<file path="src/rtl/seg7_scan_ctrl_if.sv">
// seg7_scan_ctrl_if: digit-write handshake into the scan controller's digit registers.
interface seg7_scan_ctrl_if #(parameter int NUM_DIGITS = 4);
  logic                          wr_valid;
  logic                          wr_ready;
  logic [$clog2(NUM_DIGITS)-1:0] wr_digit;
  logic [3:0]                    wr_value;
  modport master (output wr_valid, wr_digit, wr_value, input wr_ready);
  modport slave  (input wr_valid, wr_digit, wr_value, output wr_ready);
endinterface

</file>
<file path="src/rtl/seg7_scan_ctrl.sv">
// seg7_scan_ctrl: multiplexed 7-segment scanner with per-slot duty dimming and leading-zero blanking.
module seg7_scan_ctrl #(
  parameter int NUM_DIGITS = 4,
  parameter int TICK_DIV   = 1000
) (
  input  logic                  clk,
  input  logic                  rst_n,
  seg7_scan_ctrl_if.slave       wr,
  input  logic                  enable,
  input  logic                  blank_lz,
  input  logic [2:0]            duty,
  output logic [3:0]            seg_code,
  output logic                  seg_blank,
  output logic [NUM_DIGITS-1:0] digit_en,
  output logic                  frame_done
);
  localparam int IW = $clog2(NUM_DIGITS);
  localparam int PW = TICK_DIV > 1 ? $clog2(TICK_DIV) : 1;
  typedef enum logic [1:0] {SHOW, GAP, ADV} state_t;
  state_t                       state_q, state_d;
  logic [PW-1:0]                psc_q, psc_d;
  logic [2:0]                   phase_q, phase_d;
  logic [IW-1:0]                idx_q, idx_d;
  logic                         en_q;
  logic [NUM_DIGITS-1:0][3:0]   dig_q, dig_d;
  logic [NUM_DIGITS-1:0]        blank_v;
  logic                         all_zero;
  logic                         tick;
  logic [NUM_DIGITS-1:0]        digit_en_d;
  logic [3:0]                   seg_code_d;
  logic                         seg_blank_d, frame_done_d;
  assign wr.wr_ready = state_q != ADV;
  assign tick = psc_q == PW'(TICK_DIV - 1);
  always_comb begin
    dig_d = dig_q;
    for (int i = 0; i < NUM_DIGITS; i++)
      if (wr.wr_valid && state_q != ADV && wr.wr_digit == IW'(i)) dig_d[i] = wr.wr_value;
    all_zero = 1'b1;
    blank_v  = '0;
    for (int i = NUM_DIGITS - 1; i > 0; i--) begin
      all_zero   = all_zero && dig_q[i] == 4'd0;
      blank_v[i] = all_zero;
    end
    state_d = state_q;
    psc_d   = psc_q;
    phase_d = phase_q;
    idx_d   = idx_q;
    if (!enable) begin
      state_d = SHOW;
      psc_d   = '0;
      phase_d = '0;
      idx_d   = '0;
    end else if (en_q) begin
      // the first enabled cycle holds counters at zero so every slot runs its full length
      psc_d   = tick ? '0 : psc_q + PW'(1);
      phase_d = phase_q + {2'b0, tick};
      if (state_q == ADV) begin
        state_d = SHOW;
        psc_d   = '0;
        phase_d = '0;
        idx_d   = idx_q == IW'(NUM_DIGITS - 1) ? '0 : idx_q + IW'(1);
      end else if (tick && phase_q == 3'd7) state_d = ADV;
      else if (tick && state_q == SHOW && phase_q == duty) state_d = GAP;
    end
    digit_en_d   = (enable && state_d == SHOW) ? NUM_DIGITS'(1) << idx_d : '0;
    seg_code_d   = dig_q[idx_d];
    seg_blank_d  = blank_lz && blank_v[idx_d];
    frame_done_d = state_d == ADV && idx_q == IW'(NUM_DIGITS - 1);
  end
  always_ff @(posedge clk or negedge rst_n) begin
    if (!rst_n) begin
      state_q      <= SHOW;
      psc_q        <= '0;
      phase_q      <= '0;
      idx_q        <= '0;
      en_q         <= 1'b0;
      dig_q        <= '0;
      digit_en     <= '0;
      seg_code     <= '0;
      seg_blank    <= 1'b0;
      frame_done   <= 1'b0;
    end else begin
      state_q      <= state_d;
      psc_q        <= psc_d;
      phase_q      <= phase_d;
      idx_q        <= idx_d;
      en_q         <= enable;
      dig_q        <= dig_d;
      digit_en     <= digit_en_d;
      seg_code     <= seg_code_d;
      seg_blank    <= seg_blank_d;
      frame_done   <= frame_done_d;
    end
  end
endmodule

</file>
<file path="src/flat_wrapper.sv">
// flat-port wrapper written by rule: the top's interface ports become plain ports
module seg7_scan_ctrl_flat 
#(
  parameter int NUM_DIGITS = 4,
  parameter int TICK_DIV   = 1000
)
  (clk, rst_n, enable, blank_lz, duty, seg_code, seg_blank, digit_en, frame_done, wr_wr_valid, wr_wr_digit, wr_wr_value, wr_wr_ready);
  seg7_scan_ctrl_if #(.NUM_DIGITS(NUM_DIGITS)) wr_i ();
  input  logic clk;
  input  logic rst_n;
  input  logic enable;
  input  logic blank_lz;
  input  logic [2:0] duty;
  output logic [3:0] seg_code;
  output logic seg_blank;
  output logic [NUM_DIGITS-1:0] digit_en;
  output logic frame_done;
  input wire logic [$bits(wr_i.wr_valid)-1:0] wr_wr_valid;
  input wire logic [$bits(wr_i.wr_digit)-1:0] wr_wr_digit;
  input wire logic [$bits(wr_i.wr_value)-1:0] wr_wr_value;
  output wire logic [$bits(wr_i.wr_ready)-1:0] wr_wr_ready;
  assign wr_i.wr_valid = wr_wr_valid;
  assign wr_i.wr_digit = wr_wr_digit;
  assign wr_i.wr_value = wr_wr_value;
  assign wr_wr_ready = wr_i.wr_ready;
  seg7_scan_ctrl #(.NUM_DIGITS(NUM_DIGITS), .TICK_DIV(TICK_DIV)) u_core (.clk(clk), .rst_n(rst_n), .wr(wr_i), .enable(enable), .blank_lz(blank_lz), .duty(duty), .seg_code(seg_code), .seg_blank(seg_blank), .digit_en(digit_en), .frame_done(frame_done));
endmodule
</file>
<file path="config.mk">
export PLATFORM = asap7
export DESIGN_NAME = seg7_scan_ctrl_flat
export DESIGN_NICKNAME = d
export VERILOG_FILES = /design/src/rtl/seg7_scan_ctrl_if.sv /design/src/rtl/seg7_scan_ctrl.sv /design/src/flat_wrapper.sv
export SDC_FILE = /design/constraint.sdc
export NUM_CORES = 1
export LEC_CHECK = 0
export ABC_AREA = 1
export BUFFER_PORTS_ARGS = -buffer_cell BUFx4_ASAP7_75t_R
export CELL_PAD_IN_SITES_DETAIL_PLACEMENT = 1
export CELL_PAD_IN_SITES_GLOBAL_PLACEMENT = 2
export CORE_ASPECT_RATIO = 0.5
export CORE_MARGIN = 1.2
export CORE_UTILIZATION = 36
export CORNER = WC
export CTS_CLUSTER_SIZE = 16
export DETAILED_ROUTE_END_ITERATION = 6
export PLACE_DENSITY_LB_ADDON = 0.1
export SYNTH_ARGS = -nofsm -noshare
export SYNTH_HDL_FRONTEND = slang
export SYNTH_SLANG_ARGS = --single-unit
</file>
<file path="constraint.sdc">
# times in ps, capacitances in fF
create_clock -name clk -period 360 [get_ports clk]
set_input_delay 54 -clock clk [delete_from_list [all_inputs] [get_ports clk]]
set_output_delay 54 -clock clk [all_outputs]
set_load 2 [all_outputs]
</file>
<file path="asap7_excerpts/config.mk">
# Some lines of asap7/config.mk
# The design's config.mk overrides what is set with ?=.
export DONT_USE_CELLS          = *x1p*_ASAP7* *xp*_ASAP7*
export DONT_USE_CELLS          += SDF* ICG*
export IO_PLACER_H             ?= M4
export IO_PLACER_V             ?= M5
export MIN_ROUTING_LAYER       ?= M2
export MIN_CLK_ROUTING_LAYER   ?= M4
export MAX_ROUTING_LAYER       ?= M7
</file>
<file path="asap7_excerpts/tech.lef">
# Some lines of asap7/lef/asap7_tech_1x_201209.lef
LAYER M2
  TYPE ROUTING ;
  DIRECTION HORIZONTAL ;
  WIDTH 0.018 ;
  PITCH 0.045 0.036 ;
END M2
LAYER M3
  TYPE ROUTING ;
  DIRECTION VERTICAL ;
  PITCH 0.036 ;
  WIDTH 0.018 ;
END M3
LAYER M4
  TYPE ROUTING ;
  DIRECTION HORIZONTAL ;
  PITCH 0.048 ;
  WIDTH 0.024 ;
END M4
LAYER M5
  TYPE ROUTING ;
  DIRECTION VERTICAL ;
  PITCH 0.048 ;
  WIDTH 0.024 ;
END M5
LAYER M6
  TYPE ROUTING ;
  DIRECTION HORIZONTAL ;
  PITCH 0.064 ;
  WIDTH 0.032 ;
END M6
LAYER M7
  TYPE ROUTING ;
  DIRECTION VERTICAL ;
  PITCH 0.064 ;
  WIDTH 0.032 ;
  TYPE ROUTING ;
  DIRECTION VERTICAL ;
END M7
# Some lines of asap7/lef/asap7sc7p5t_28_R_1x_220121a.lef
SITE asap7sc7p5t
  CLASS CORE ;
  SIZE 0.054 BY 0.270 ;
END asap7sc7p5t
</file>
<file path="asap7_excerpts/setRC.tcl">
# Some lines of asap7/setRC.tcl
# Resistance in kohm and capacitance in fF, per um of wire. Final timing uses extracted values instead.
set_layer_rc -layer M2 -resistance 4.62311E-02 -capacitance 1.84542E-01
set_layer_rc -layer M3 -resistance 3.63251E-02 -capacitance 1.53955E-01
set_layer_rc -layer M4 -resistance 2.03083E-02 -capacitance 1.89434E-01
set_layer_rc -layer M5 -resistance 1.93005E-02 -capacitance 1.71593E-01
set_layer_rc -layer M6 -resistance 1.18619E-02 -capacitance 1.76146E-01
set_layer_rc -layer M7 -resistance 1.25311E-02 -capacitance 1.47030E-01
set_wire_rc -signal -resistance 3.23151E-02 -capacitance 1.73323E-01
set_wire_rc -clock -resistance 5.13971E-02 -capacitance 1.44549E-01
</file>
<file path="asap7_excerpts/cells.lib">
/* Excerpt of the cell library that the flow read, with its values unchanged. Cells: for some kinds
   of gate, the type with the most instances after synthesis. It also covers part of the worst setup
   path after layout. Delay tables are given for some arcs of that path. All files have the units
   and conditions of the first. Other cells, attributes and tables are omitted. */
/* asap7/lib/NLDM/asap7sc7p5t_AO_RVT_SS_nldm_211120.lib.gz */
library (asap7sc7p5t_AO_RVT_SS_nldm_211120) {
  delay_model : table_lookup;
  capacitive_load_unit (1,ff);
  leakage_power_unit : "1pW";
  time_unit : "1ps";
  voltage_unit : "1V";
  nom_temperature : 100;
  nom_voltage : 0.63;
  operating_conditions (PVT_0P63V_100C) {
    process : 1;
    temperature : 100;
    voltage : 0.63;
  }
  lu_table_template (delay_template_7x7_x1) {
    variable_1 : input_net_transition;
    variable_2 : total_output_net_capacitance;
  }
  cell (AOI21x1_ASAP7_75t_R) {
    area : 0.11664;
    pin (Y) {
      direction : output;
      function : "(!A1 * !B) + (!A2 * !B)";
      timing () {
        related_pin : "A2";
        timing_sense : negative_unate;
        timing_type : combinational;
        cell_rise (delay_template_7x7_x1) {
          index_1 ("5, 10, 20, 40, 80, 160, 320");
          index_2 ("0.36, 0.72, 1.44, 2.88, 5.76, 11.52, 23.04");
          values ( \
            "12.5109, 14.838, 19.4455, 28.5967, 46.8341, 83.2848, 156.095", \
            "13.9075, 16.2542, 20.8773, 30.0598, 48.3105, 84.7338, 157.555", \
            "16.424, 18.8221, 23.4439, 32.6812, 50.951, 87.3792, 160.26", \
            "19.9613, 22.8421, 28.1972, 37.7186, 55.9967, 92.5412, 165.263", \
            "24.6821, 28.2825, 34.9589, 46.445, 66.3129, 102.806, 175.137", \
            "30.551, 35.4307, 43.721, 58.2718, 82.5245, 122.307, 196.061", \
            "38.846, 44.9548, 55.9164, 74.4732, 104.993, 154.73, 236.706" \
          );
        }
      }
    }
    pin (A1) {
      direction : input;
      capacitance : 1.02945;
      rise_capacitance : 1.02081;
      fall_capacitance : 1.02945;
    }
    pin (A2) {
      direction : input;
      capacitance : 0.885352;
      rise_capacitance : 0.885352;
      fall_capacitance : 0.883103;
    }
    pin (B) {
      direction : input;
      capacitance : 1.06635;
      rise_capacitance : 1.06635;
      fall_capacitance : 1.06424;
    }
  }
}
/* asap7/lib/NLDM/asap7sc7p5t_INVBUF_RVT_SS_nldm_220122.lib.gz */
library (asap7sc7p5t_INVBUF_RVT_SS_nldm_211120) {
  cell (INVx1_ASAP7_75t_R) {
    area : 0.04374;
    leakage_power () {
      value : 707.158;
    }
    pin (Y) {
      direction : output;
      function : "!A";
    }
    pin (A) {
      direction : input;
      capacitance : 0.578766;
      rise_capacitance : 0.578766;
      fall_capacitance : 0.578112;
    }
  }
}
/* asap7/lib/NLDM/asap7sc7p5t_OA_RVT_SS_nldm_211120.lib.gz */
library (asap7sc7p5t_OA_RVT_SS_nldm_211120) {
  lu_table_template (delay_template_7x7_x1) {
    variable_1 : input_net_transition;
    variable_2 : total_output_net_capacitance;
  }
  cell (OAI21x1_ASAP7_75t_R) {
    area : 0.11664;
    pin (Y) {
      direction : output;
      function : "(!A1 * !A2) + (!B)";
      timing () {
        related_pin : "A2";
        timing_sense : negative_unate;
        timing_type : combinational;
        cell_fall (delay_template_7x7_x1) {
          index_1 ("5, 10, 20, 40, 80, 160, 320");
          index_2 ("0.72, 1.44, 2.88, 5.76, 11.52, 23.04, 46.08");
          values ( \
            "10.9472, 14.1369, 20.4552, 33.0275, 58.1278, 108.28, 208.552", \
            "12.3579, 15.5577, 21.8697, 34.47, 59.5622, 109.704, 209.95", \
            "14.9205, 18.25, 24.5321, 37.1609, 62.2959, 112.46, 212.663", \
            "18.8855, 22.7291, 29.7873, 42.5537, 67.5374, 117.713, 217.985", \
            "24.6344, 29.6402, 38.1555, 52.697, 78.3975, 128.618, 228.891", \
            "32.2809, 39.1273, 50.472, 68.7485, 98.4103, 150.549, 250.888", \
            "42.4295, 51.7722, 67.3985, 91.4847, 128.525, 189.659, 293.727" \
          );
        }
      }
    }
    pin (A1) {
      direction : input;
      capacitance : 1.02824;
      rise_capacitance : 1.02824;
      fall_capacitance : 1.01848;
    }
    pin (A2) {
      direction : input;
      capacitance : 0.874367;
      rise_capacitance : 0.874367;
      fall_capacitance : 0.872499;
    }
    pin (B) {
      direction : input;
      capacitance : 1.16756;
      rise_capacitance : 1.16664;
      fall_capacitance : 1.16756;
    }
  }
}
/* asap7/lib/NLDM/asap7sc7p5t_SEQ_RVT_SS_nldm_220123.lib */
library (asap7sc7p5t_SEQ_RVT_SS_nldm_220123) {
  cell (DFFASRHQNx1_ASAP7_75t_R) {
    area : 0.37908;
    leakage_power () {
      value : 4004.39;
    }
    pin (QN) {
      direction : output;
      function : "IQN";
    }
    pin (CLK) {
      direction : input;
      capacitance : 0.433982;
      rise_capacitance : 0.433982;
      fall_capacitance : 0.433396;
    }
    pin (D) {
      direction : input;
      capacitance : 0.527811;
      rise_capacitance : 0.527811;
      fall_capacitance : 0.521693;
    }
    pin (RESETN) {
      direction : input;
      capacitance : 0.704025;
      rise_capacitance : 0.704025;
      fall_capacitance : 0.701066;
    }
    pin (SETN) {
      direction : input;
      capacitance : 1.02641;
      rise_capacitance : 1.02641;
      fall_capacitance : 1.0259;
    }
    ff (IQN,IQNN) {
      clear : "!SETN";
      clocked_on : "CLK";
      next_state : "!D";
      preset : "!RESETN";
    }
  }
}
/* asap7/lib/NLDM/asap7sc7p5t_SIMPLE_RVT_SS_nldm_211120.lib.gz */
library (asap7sc7p5t_SIMPLE_RVT_SS_nldm_211120) {
  lu_table_template (delay_template_7x7_x1) {
    variable_1 : input_net_transition;
    variable_2 : total_output_net_capacitance;
  }
  cell (NAND2x1_ASAP7_75t_R) {
    area : 0.08748;
    leakage_power () {
      value : 1019.9;
    }
    pin (Y) {
      direction : output;
      function : "(!A) + (!B)";
    }
    pin (A) {
      direction : input;
      capacitance : 0.924899;
      rise_capacitance : 0.924899;
      fall_capacitance : 0.89242;
    }
    pin (B) {
      direction : input;
      capacitance : 0.924444;
      rise_capacitance : 0.924352;
      fall_capacitance : 0.924444;
    }
  }
  cell (NOR2x1_ASAP7_75t_R) {
    area : 0.08748;
    leakage_power () {
      value : 1352.53;
    }
    pin (Y) {
      direction : output;
      function : "(!A * !B)";
    }
    pin (A) {
      direction : input;
      capacitance : 0.940205;
      rise_capacitance : 0.913092;
      fall_capacitance : 0.940205;
    }
    pin (B) {
      direction : input;
      capacitance : 0.955654;
      rise_capacitance : 0.955654;
      fall_capacitance : 0.953931;
    }
  }
  cell (NOR2x2_ASAP7_75t_R) {
    area : 0.1458;
    pin (Y) {
      direction : output;
      function : "(!A * !B)";
      timing () {
        related_pin : "A";
        timing_sense : negative_unate;
        timing_type : combinational;
        cell_rise (delay_template_7x7_x1) {
          index_1 ("5, 10, 20, 40, 80, 160, 320");
          index_2 ("1.44, 2.88, 5.76, 11.52, 23.04, 46.08, 92.16");
          values ( \
            "13.8125, 18.4854, 27.7118, 46.0652, 82.7223, 156.005, 302.514", \
            "15.4182, 20.1236, 29.3845, 47.7705, 84.4454, 157.737, 304.25", \
            "18.1916, 22.9273, 32.2233, 50.6176, 87.362, 160.612, 307.13", \
            "21.93, 27.5243, 37.4009, 55.7783, 92.4394, 165.945, 312.416", \
            "26.4577, 33.5723, 45.5612, 66.0357, 102.86, 176.222, 322.419", \
            "30.943, 40.4362, 55.9576, 81.1861, 122.579, 196.079, 342.571", \
            "34.2007, 47.1207, 68.312, 101.041, 152.147, 235.836, 381.872" \
          );
        }
      }
    }
    pin (A) {
      direction : input;
      capacitance : 1.81013;
      rise_capacitance : 1.75854;
      fall_capacitance : 1.81013;
    }
    pin (B) {
      direction : input;
      capacitance : 1.92722;
      rise_capacitance : 1.92722;
      fall_capacitance : 1.9247;
    }
  }
}
</file>
**Word level (Yosys, flattened, before mapping)**

Cells that the tools add are included.

- Add/subtract/negate cells: 3
- Multiply operators: 0
- Div/mod/pow operators: 0
- Magnitude comparators: 1
- Equality and inequality tests: 11
- Shift operators: 1
- Mux-type cells: 21
- Bitwise gates (word level): 0
- Reductions and logical operators: 19

Operator list:

| cell | number |
|---|---|
| two-way mux 10 bit | 4 |
| two-way mux 2 bit | 9 |
| logical AND 1 bit | 13 |
| zero test 4 bit | 3 |
| adder 10 x 1 -> 10 bit, second input constant | 1 |
| equality test 10 bit, second input constant | 1 |
| equality test 2 bit, second input constant | 5 |
| two-way mux 3 bit | 3 |
| binary-select mux 4 bit (select 2 bit) | 1 |
| two-way mux 4 bit | 2 |
| zero test 2 bit | 3 |
| left shift 1 x 2 -> 4 bit, first input constant | 1 |
| adder 3 x 1 -> 3 bit | 1 |
| equality test 3 bit | 1 |
| equality test 3 bit, second input constant | 1 |
| < comparator 2 x 3 -> 1 bit, second input constant | 1 |
| adder 2 x 1 -> 2 bit, second input constant | 1 |
| binary-select mux 1 bit (select 2 bit) | 1 |
| equality test 2 x 1 -> 1 bit, second input constant | 1 |
| != test 2 x 1 -> 1 bit, second input constant | 1 |
| != test 2 bit, second input constant | 1 |
| two-way mux 1 bit | 1 |

- Register bits: 44
- Latch bits: 0
- Memory bits (writable): 0
- ROM bits: 0
- Input bits: 14
- Output and inout port bits: 11
- Word-level logic and storage cells: 69
- Memories: 0

**Longest topological paths before layout**

- Depth after elaboration: 11
- Gate-level depth with buffers: 10
- Mapped depth without buffers: 9

**Worst setup path after synthesis**

OpenSTA, ideal clock, no wires.

- Path type: register to register
- Start point: reg u_core.state_q[1]
- End point: reg u_core.seg_code[2]
- Library setup time: 36.5 ps
- Arrival time: 369.4 ps
- Data required time: 323.5 ps
- Path slack: -45.9 ps
- Cell stages (with the launch flop): 11
- Path buffers: 1
- Clock period less this slack: 405.9 ps
- Cells stage by stage: DFFASRHQNx1 > INVx2 > NAND2x2 > NOR2x2 > NAND2x2 > INVx2 > NOR2x2 > BUFx6f > AND2x2 > OAI21x1 > NAND2x2

- Longest elaborated chain between the ends: 6

RTL lines:

| element | line | RTL |
|---|---|---|
| start: declaration | seg7_scan_ctrl.sv:20 | `state_t state_q, state_d;` |
| start signal: assignment | seg7_scan_ctrl.sv:83 | `state_q <= state_d;` |
| equality test 2 bit | seg7_scan_ctrl.sv:57 | `if (state_q == ADV) begin` |
| two-way mux 2 bit | seg7_scan_ctrl.sv:57 |  |
| two-way mux 2 bit | seg7_scan_ctrl.sv:53 | `end else if (en_q) begin` |
| two-way mux 2 bit | seg7_scan_ctrl.sv:48 | `if (!enable) begin` |
| binary-select mux 4 bit (select 2 bit) | seg7_scan_ctrl.sv:66 | `seg_code_d = dig_q[idx_d];` |
| two-way mux 4 bit (implied by the code) | seg7_scan_ctrl.sv:66 |  |
| named net u_core.seg_code_d[2] | seg7_scan_ctrl.sv:30 | `logic [3:0] seg_code_d;` |
| end signal: assignment | seg7_scan_ctrl.sv:90 | `seg_code <= seg_code_d;` |
| end: declaration | seg7_scan_ctrl.sv:12 | `output logic [3:0] seg_code,` |

The timed path passes the listed nets, and every way through them passes these cells. The select of a mux whose other input is x is not followed.
A chain may end at the register's enable or synchronous reset.

**Worst setup path in the final report**

- Start point: reg u_core.state_q[0]
- End point: reg u_core.seg_blank

- Longest elaborated chain between the ends: 7

RTL lines:

| element | line | RTL |
|---|---|---|
| equality test 2 bit | seg7_scan_ctrl.sv:57 |  |
| two-way mux 2 bit | seg7_scan_ctrl.sv:57 |  |
| two-way mux 2 bit | seg7_scan_ctrl.sv:53 |  |
| two-way mux 2 bit | seg7_scan_ctrl.sv:48 |  |
| named net u_core.idx_d[1] | seg7_scan_ctrl.sv:23 | `logic [IW-1:0] idx_q, idx_d;` |
| binary-select mux 1 bit (select 2 bit) | seg7_scan_ctrl.sv:67 | `seg_blank_d = blank_lz && blank_v[idx_d];` |
| two-way mux 1 bit (implied by the code) | seg7_scan_ctrl.sv:67 |  |
| logical AND 1 bit | seg7_scan_ctrl.sv:67 |  |
| named net u_core.seg_blank_d | seg7_scan_ctrl.sv:31 | `logic seg_blank_d, frame_done_d;` |
| end signal: assignment | seg7_scan_ctrl.sv:91 | `seg_blank <= seg_blank_d;` |
| end: declaration | seg7_scan_ctrl.sv:13 | `output logic seg_blank,` |

The timed path passes the listed nets, and every way through them passes these cells. The select of a mux whose other input is x is not followed.

**The excerpt's cells in the synthesized netlist**

Cells by type:

| library cell | number | total area (um^2) |
|---|---|---|
| INVx1 | 46 | 2.012 |
| DFFASRHQNx1 | 44 | 16.680 |
| NAND2x1 | 32 | 2.799 |
| NOR2x1 | 32 | 2.799 |
| OAI21x1 | 16 | 1.866 |
| AOI21x1 | 6 | 0.700 |
| NOR2x2 | 5 | 0.729 |
| types not in the excerpt (17) | 86 | 9.346 |
| all cells | 267 | 36.931 |

**Worst setup path after layout, arc by arc**

Loads are pin plus wire capacitance. Wire resistance can move a delay away from a plain table lookup.

- Path type: register to register
- Launch clock arrival: 82.6 ps

Arc by arc:

| library cell | timing arc | transitions | wire delay to the input (ps) | input transition (ps) | fanout | load (fF) | arc delay (ps) | arrival at the output (ps) |
|---|---|---|---|---|---|---|---|---|
| DFFASRHQNx1 | CLK->QN | rise->fall | 0.0 | 37.7 | 2 | 2.75 | 114.1 | 196.7 |
| NAND2x2 | B->Y | fall->rise | 0.4 | 59.2 | 2 | 2.69 | 33.3 | 230.3 |
| NOR2x2 | B->Y | rise->fall | 0.2 | 37.2 | 3 | 3.47 | 26.6 | 257.1 |
| NAND2x2 | B->Y | fall->rise | 0.2 | 41.7 | 3 | 3.10 | 30.7 | 288.1 |
| OAI21x1 | A2->Y | rise->fall | 0.2 | 38.4 | 2 | 2.48 | 27.3 | 315.6 |
| NOR2x2 | A->Y | fall->rise | 0.2 | 39.6 | 8 | 9.89 | 49.7 | 365.5 |
| BUFx3 | A->Y | rise->rise | 1.1 | 80.7 | 1 | 1.17 | 42.9 | 409.5 |
| NAND3x1 | C->Y | rise->fall | 0.1 | 15.2 | 1 | 1.20 | 17.4 | 427.1 |
| AOI21x1 | A2->Y | fall->rise | 0.2 | 22.5 | 1 | 0.77 | 19.6 | 446.8 |

- Arrival time: 446.9 ps
- Data required time: 416.0 ps
- Path slack: -30.9 ps

==> results.tsv <==
metric	value	unit
dieArea	160	µm²
crit_path_start_kind	flip-flop	
via_count	2486	
design.core.area	96.2	µm²
rr_worst_depth	8	
max_cap_violations	0	
clockBufferDepth	2	
die_h	9.56	µm
drcViolationCount	0	
cts_sinks	44	
rsz0062_at_grt	yes	
regArea	16.7	µm²
synthCells	267	
io_pins	25	
required	416	ps
dpl.hpwl	536	µm
syn_area_per_cell	0.138	µm²
endpoint_kind	flip-flop	
crit_path_max_fanout	8	
hold_ws	2.82	ps
drtIter0Drc	55	
gp_congestion	0.520	
num_antenna_cells	0	
die_width	16.7	µm
reg2reg_slack	-31	ps
area.growth.synth_to_final	31.2	%
crit_arrival	447	ps
wl_m2	280	µm
fin_crit_sh	109	%
synthFlopType	DFFASRHQNx1	
multi_input_area	18.1	µm²
dp_cells	419	
clkTransAtPathRegs	38	ps
synth.most_common_cell	INVx1	
synthArstFlopShare	100	%
final_cells	441	
synth.top_cell.area_share	45.2	%
ys_seq_area_share	45.2	%
yosysWarnings	1	
wl_m3	348	µm
dr.pass1.iters	2	
synth_area_leaders	DFFASRHQNx1 45%, NAND2x1 7.6%, NOR2x1 7.6%	
nFillCells	677	
final_antenna_net_count	0	
violations	negative setup slack	
tightest_slew	170	ps
drive_gt1_share	37.3	%
syn_area	36.9	µm²
grt_pass1_vias	2531	
setup_ws	-30.9	ps
max_freq	2560	MHz
ys_types	24	
path_cells	NAND2x2, NOR2x2, NAND2x2, OAI21x1, NOR2x2, BUFx3, NAND3x1, AOI21x1	
dr_wl_m4	25	µm
finalCriticalPeriod	391	ps
synthTopCellsByCount	46 x INVx1, 44 x DFFASRHQNx1, 32 x NAND2x1, 32 x NOR2x1, 16 x OAI21x1	
layout.nets	404	
min_to	u_core.seg_blank$_DFF_PN0_	
io_buffers	24	
track_usage	5.74	%
p_per_area	4770	nW/µm²
ir_worst_vdd	1.21	mV
yosysTopAreaCell	DFFASRHQNx1	
worstSetupPathType	flip-flop to flip-flop	
start_util	38.4	%
htree_levels	2	
routed_wl	676	µm
fin_skew	4.72	ps
viasPerCell	5.64	
timing.slew.headroom	46.8	%
drv_slew	0	
grt-ovfl-total	0	
wl_per_cell	1.53	µm
critPathMaxStageDelay	114	ps
holdCritPathClass	input port to flip-flop	
status	complete, but fails checks	
insertion_delay	83	ps
synth_seq_cells	44	
hold_violations	0	
setup_viol	32	
clockRootBuffer	BUFx4	
grt_pass1_wl	1170	µm
critPathSlowestCell	DFFASRHQNx1	
grt_max_degree	45	
num_rows	25	
leakagePower	540	nW
cts_tree	built	
whs_path_depth	3	
hold_start	blank_lz	
cts_buffers	5	
reg2reg_from	u_core.state_q[0]$_DFF_PN0_	
r2r_end	u_core.seg_blank$_DFF_PN0_	
-- placed cells by master, fill, tap and decap left out, types with 2 or more instances in the layout --
| master | instances |
|---|---|
| OA21x2 | 8 |
| OR3x2 | 4 |
| INVx2 | 6 |
| BUFx4 | 28 |
| NOR2x2 | 9 |
| NAND3x1 | 7 |
| AND2x4 | 4 |
| AO21x1 | 9 |
| AOI21x1 | 6 |
| AND2x2 | 10 |
| XOR2x2 | 2 |
| BUFx3 | 8 |
| NOR3x1 | 6 |
| TIEHIx1 | 44 |
| AND3x1 | 9 |
| AND4x1 | 4 |
| NAND2x1 | 27 |
| DFFASRHQNx1 | 44 |
| NAND2x2 | 14 |
| NOR2x1 | 29 |
| OAI21x1 | 16 |
| INVx1 | 43 |
| BUFx10 | 2 |
| BUFx2 | 42 |
| BUFx6f | 5 |
-- flip-flops by register name, indices dropped and copies added, names as in the netlist --
| register | cells |
|---|---|
| u_core.psc_q | 10 |
| u_core.idx_q | 2 |
| u_core.digit_en | 4 |
| u_core.dig_q | 16 |
| u_core.phase_q | 3 |
| u_core.en_q | 1 |
| u_core.frame_done | 1 |
| u_core.seg_blank | 1 |
| u_core.state_q | 2 |
| u_core.seg_code | 4 |
-- repair_timing --
action                                  CTS  global route
hold buffers                              1             0
gates cloned                              2             0
gates resized for setup                  18             5
setup buffers                            10             3
pin swaps                                15             7
endpoints found under the setup margin   38            41
hold endpoints to repair                 14             0
-- area by class of cell --
class	instances	share of cell area (%)
clock buffers	8	2.26
inverters	51	4.96
multi-input cells	166	37.3
flip-flops and latches	44	34.4
well taps	50	3.01
tie cells	44	3.97
repair buffers	78	14.1
-- routing by layer --
metal	GRT usage (%)	part of all wire, %	vias up
M3	12.0	51	54
M5	1.67	3.3	0
M4	1.93	3.7	25
M6	0	0	0
M7	0	0	-
M2	12.1	41	1388
M1	-	-	1019
-- worst max-delay path: cells and delay by family (launching register included) --
kind	cells	cell delay (ps)
AO/OA/AOI/OAI	2	47
buffers and inverters	1	43
flip-flops	1	114
AND/OR/NAND/NOR	5	158
-- logic make-up after synthesis --
kind of cell | count (synthesis) | share of synthesized area [%]
AOI/OAI and AO/OA | 39 | 11.3
xor gates and xnor gates | 2 | 0.869
buffers and inverters | 58 | 8.33
DFF | 44 | 45.2
other | 1 | 0.118
and+or+nand+nor | 123 | 34.2
-- where the power goes --
part	internal, W	switching [W]
clock network	0.0000451	0.0000374
logic	0.0000233	0.0000247
registers	0.0000932	0.00000715
total	0.000162	0.0000692
-- how the worst max path moves through the flow --
stage	from	end	slack [ps]	cells past startpoint
after floorplan	u_core.state_q[1]$_DFF_PN0_	u_core.seg_code[2]$_DFF_PN0_	-46	10
after global placement	u_core.state_q[0]$_DFF_PN0_	u_core.seg_code[2]$_DFF_PN0_	-25	8
after detailed placement	u_core.state_q[1]$_DFF_PN0_	u_core.seg_code[0]$_DFF_PN0_	-31	9
after CTS	u_core.state_q[0]$_DFF_PN0_	u_core.seg_blank$_DFF_PN0_	-34	8
after global routing	u_core.state_q[0]$_DFF_PN0_	u_core.seg_blank$_DFF_PN0_	-50	8
final	u_core.state_q[0]$_DFF_PN0_	u_core.seg_blank$_DFF_PN0_	-31	8
-- metrics by stage --
step | setup slack (ps) | TNS (ps) | utilization [%] | area, µm² | total power [W]
floorplan | -45.6 | -378 | - | 39.0 | 0.000136
global placement | -24.8 | -589 | 47.3 | 45.5 | 0.000150
detailed placement | -30.9 | -661 | 47.3 | 45.5 | 0.000151
CTS | -34.1 | -616 | 50.2 | 48.3 | 0.000233
global route | -50.3 | -1055 | 50.4 | 48.5 | 0.000241
finish | -30.9 | -526 | 50.4 | 48.5 | 0.000231
No activity file was read; power rests on OpenSTA's default activity.
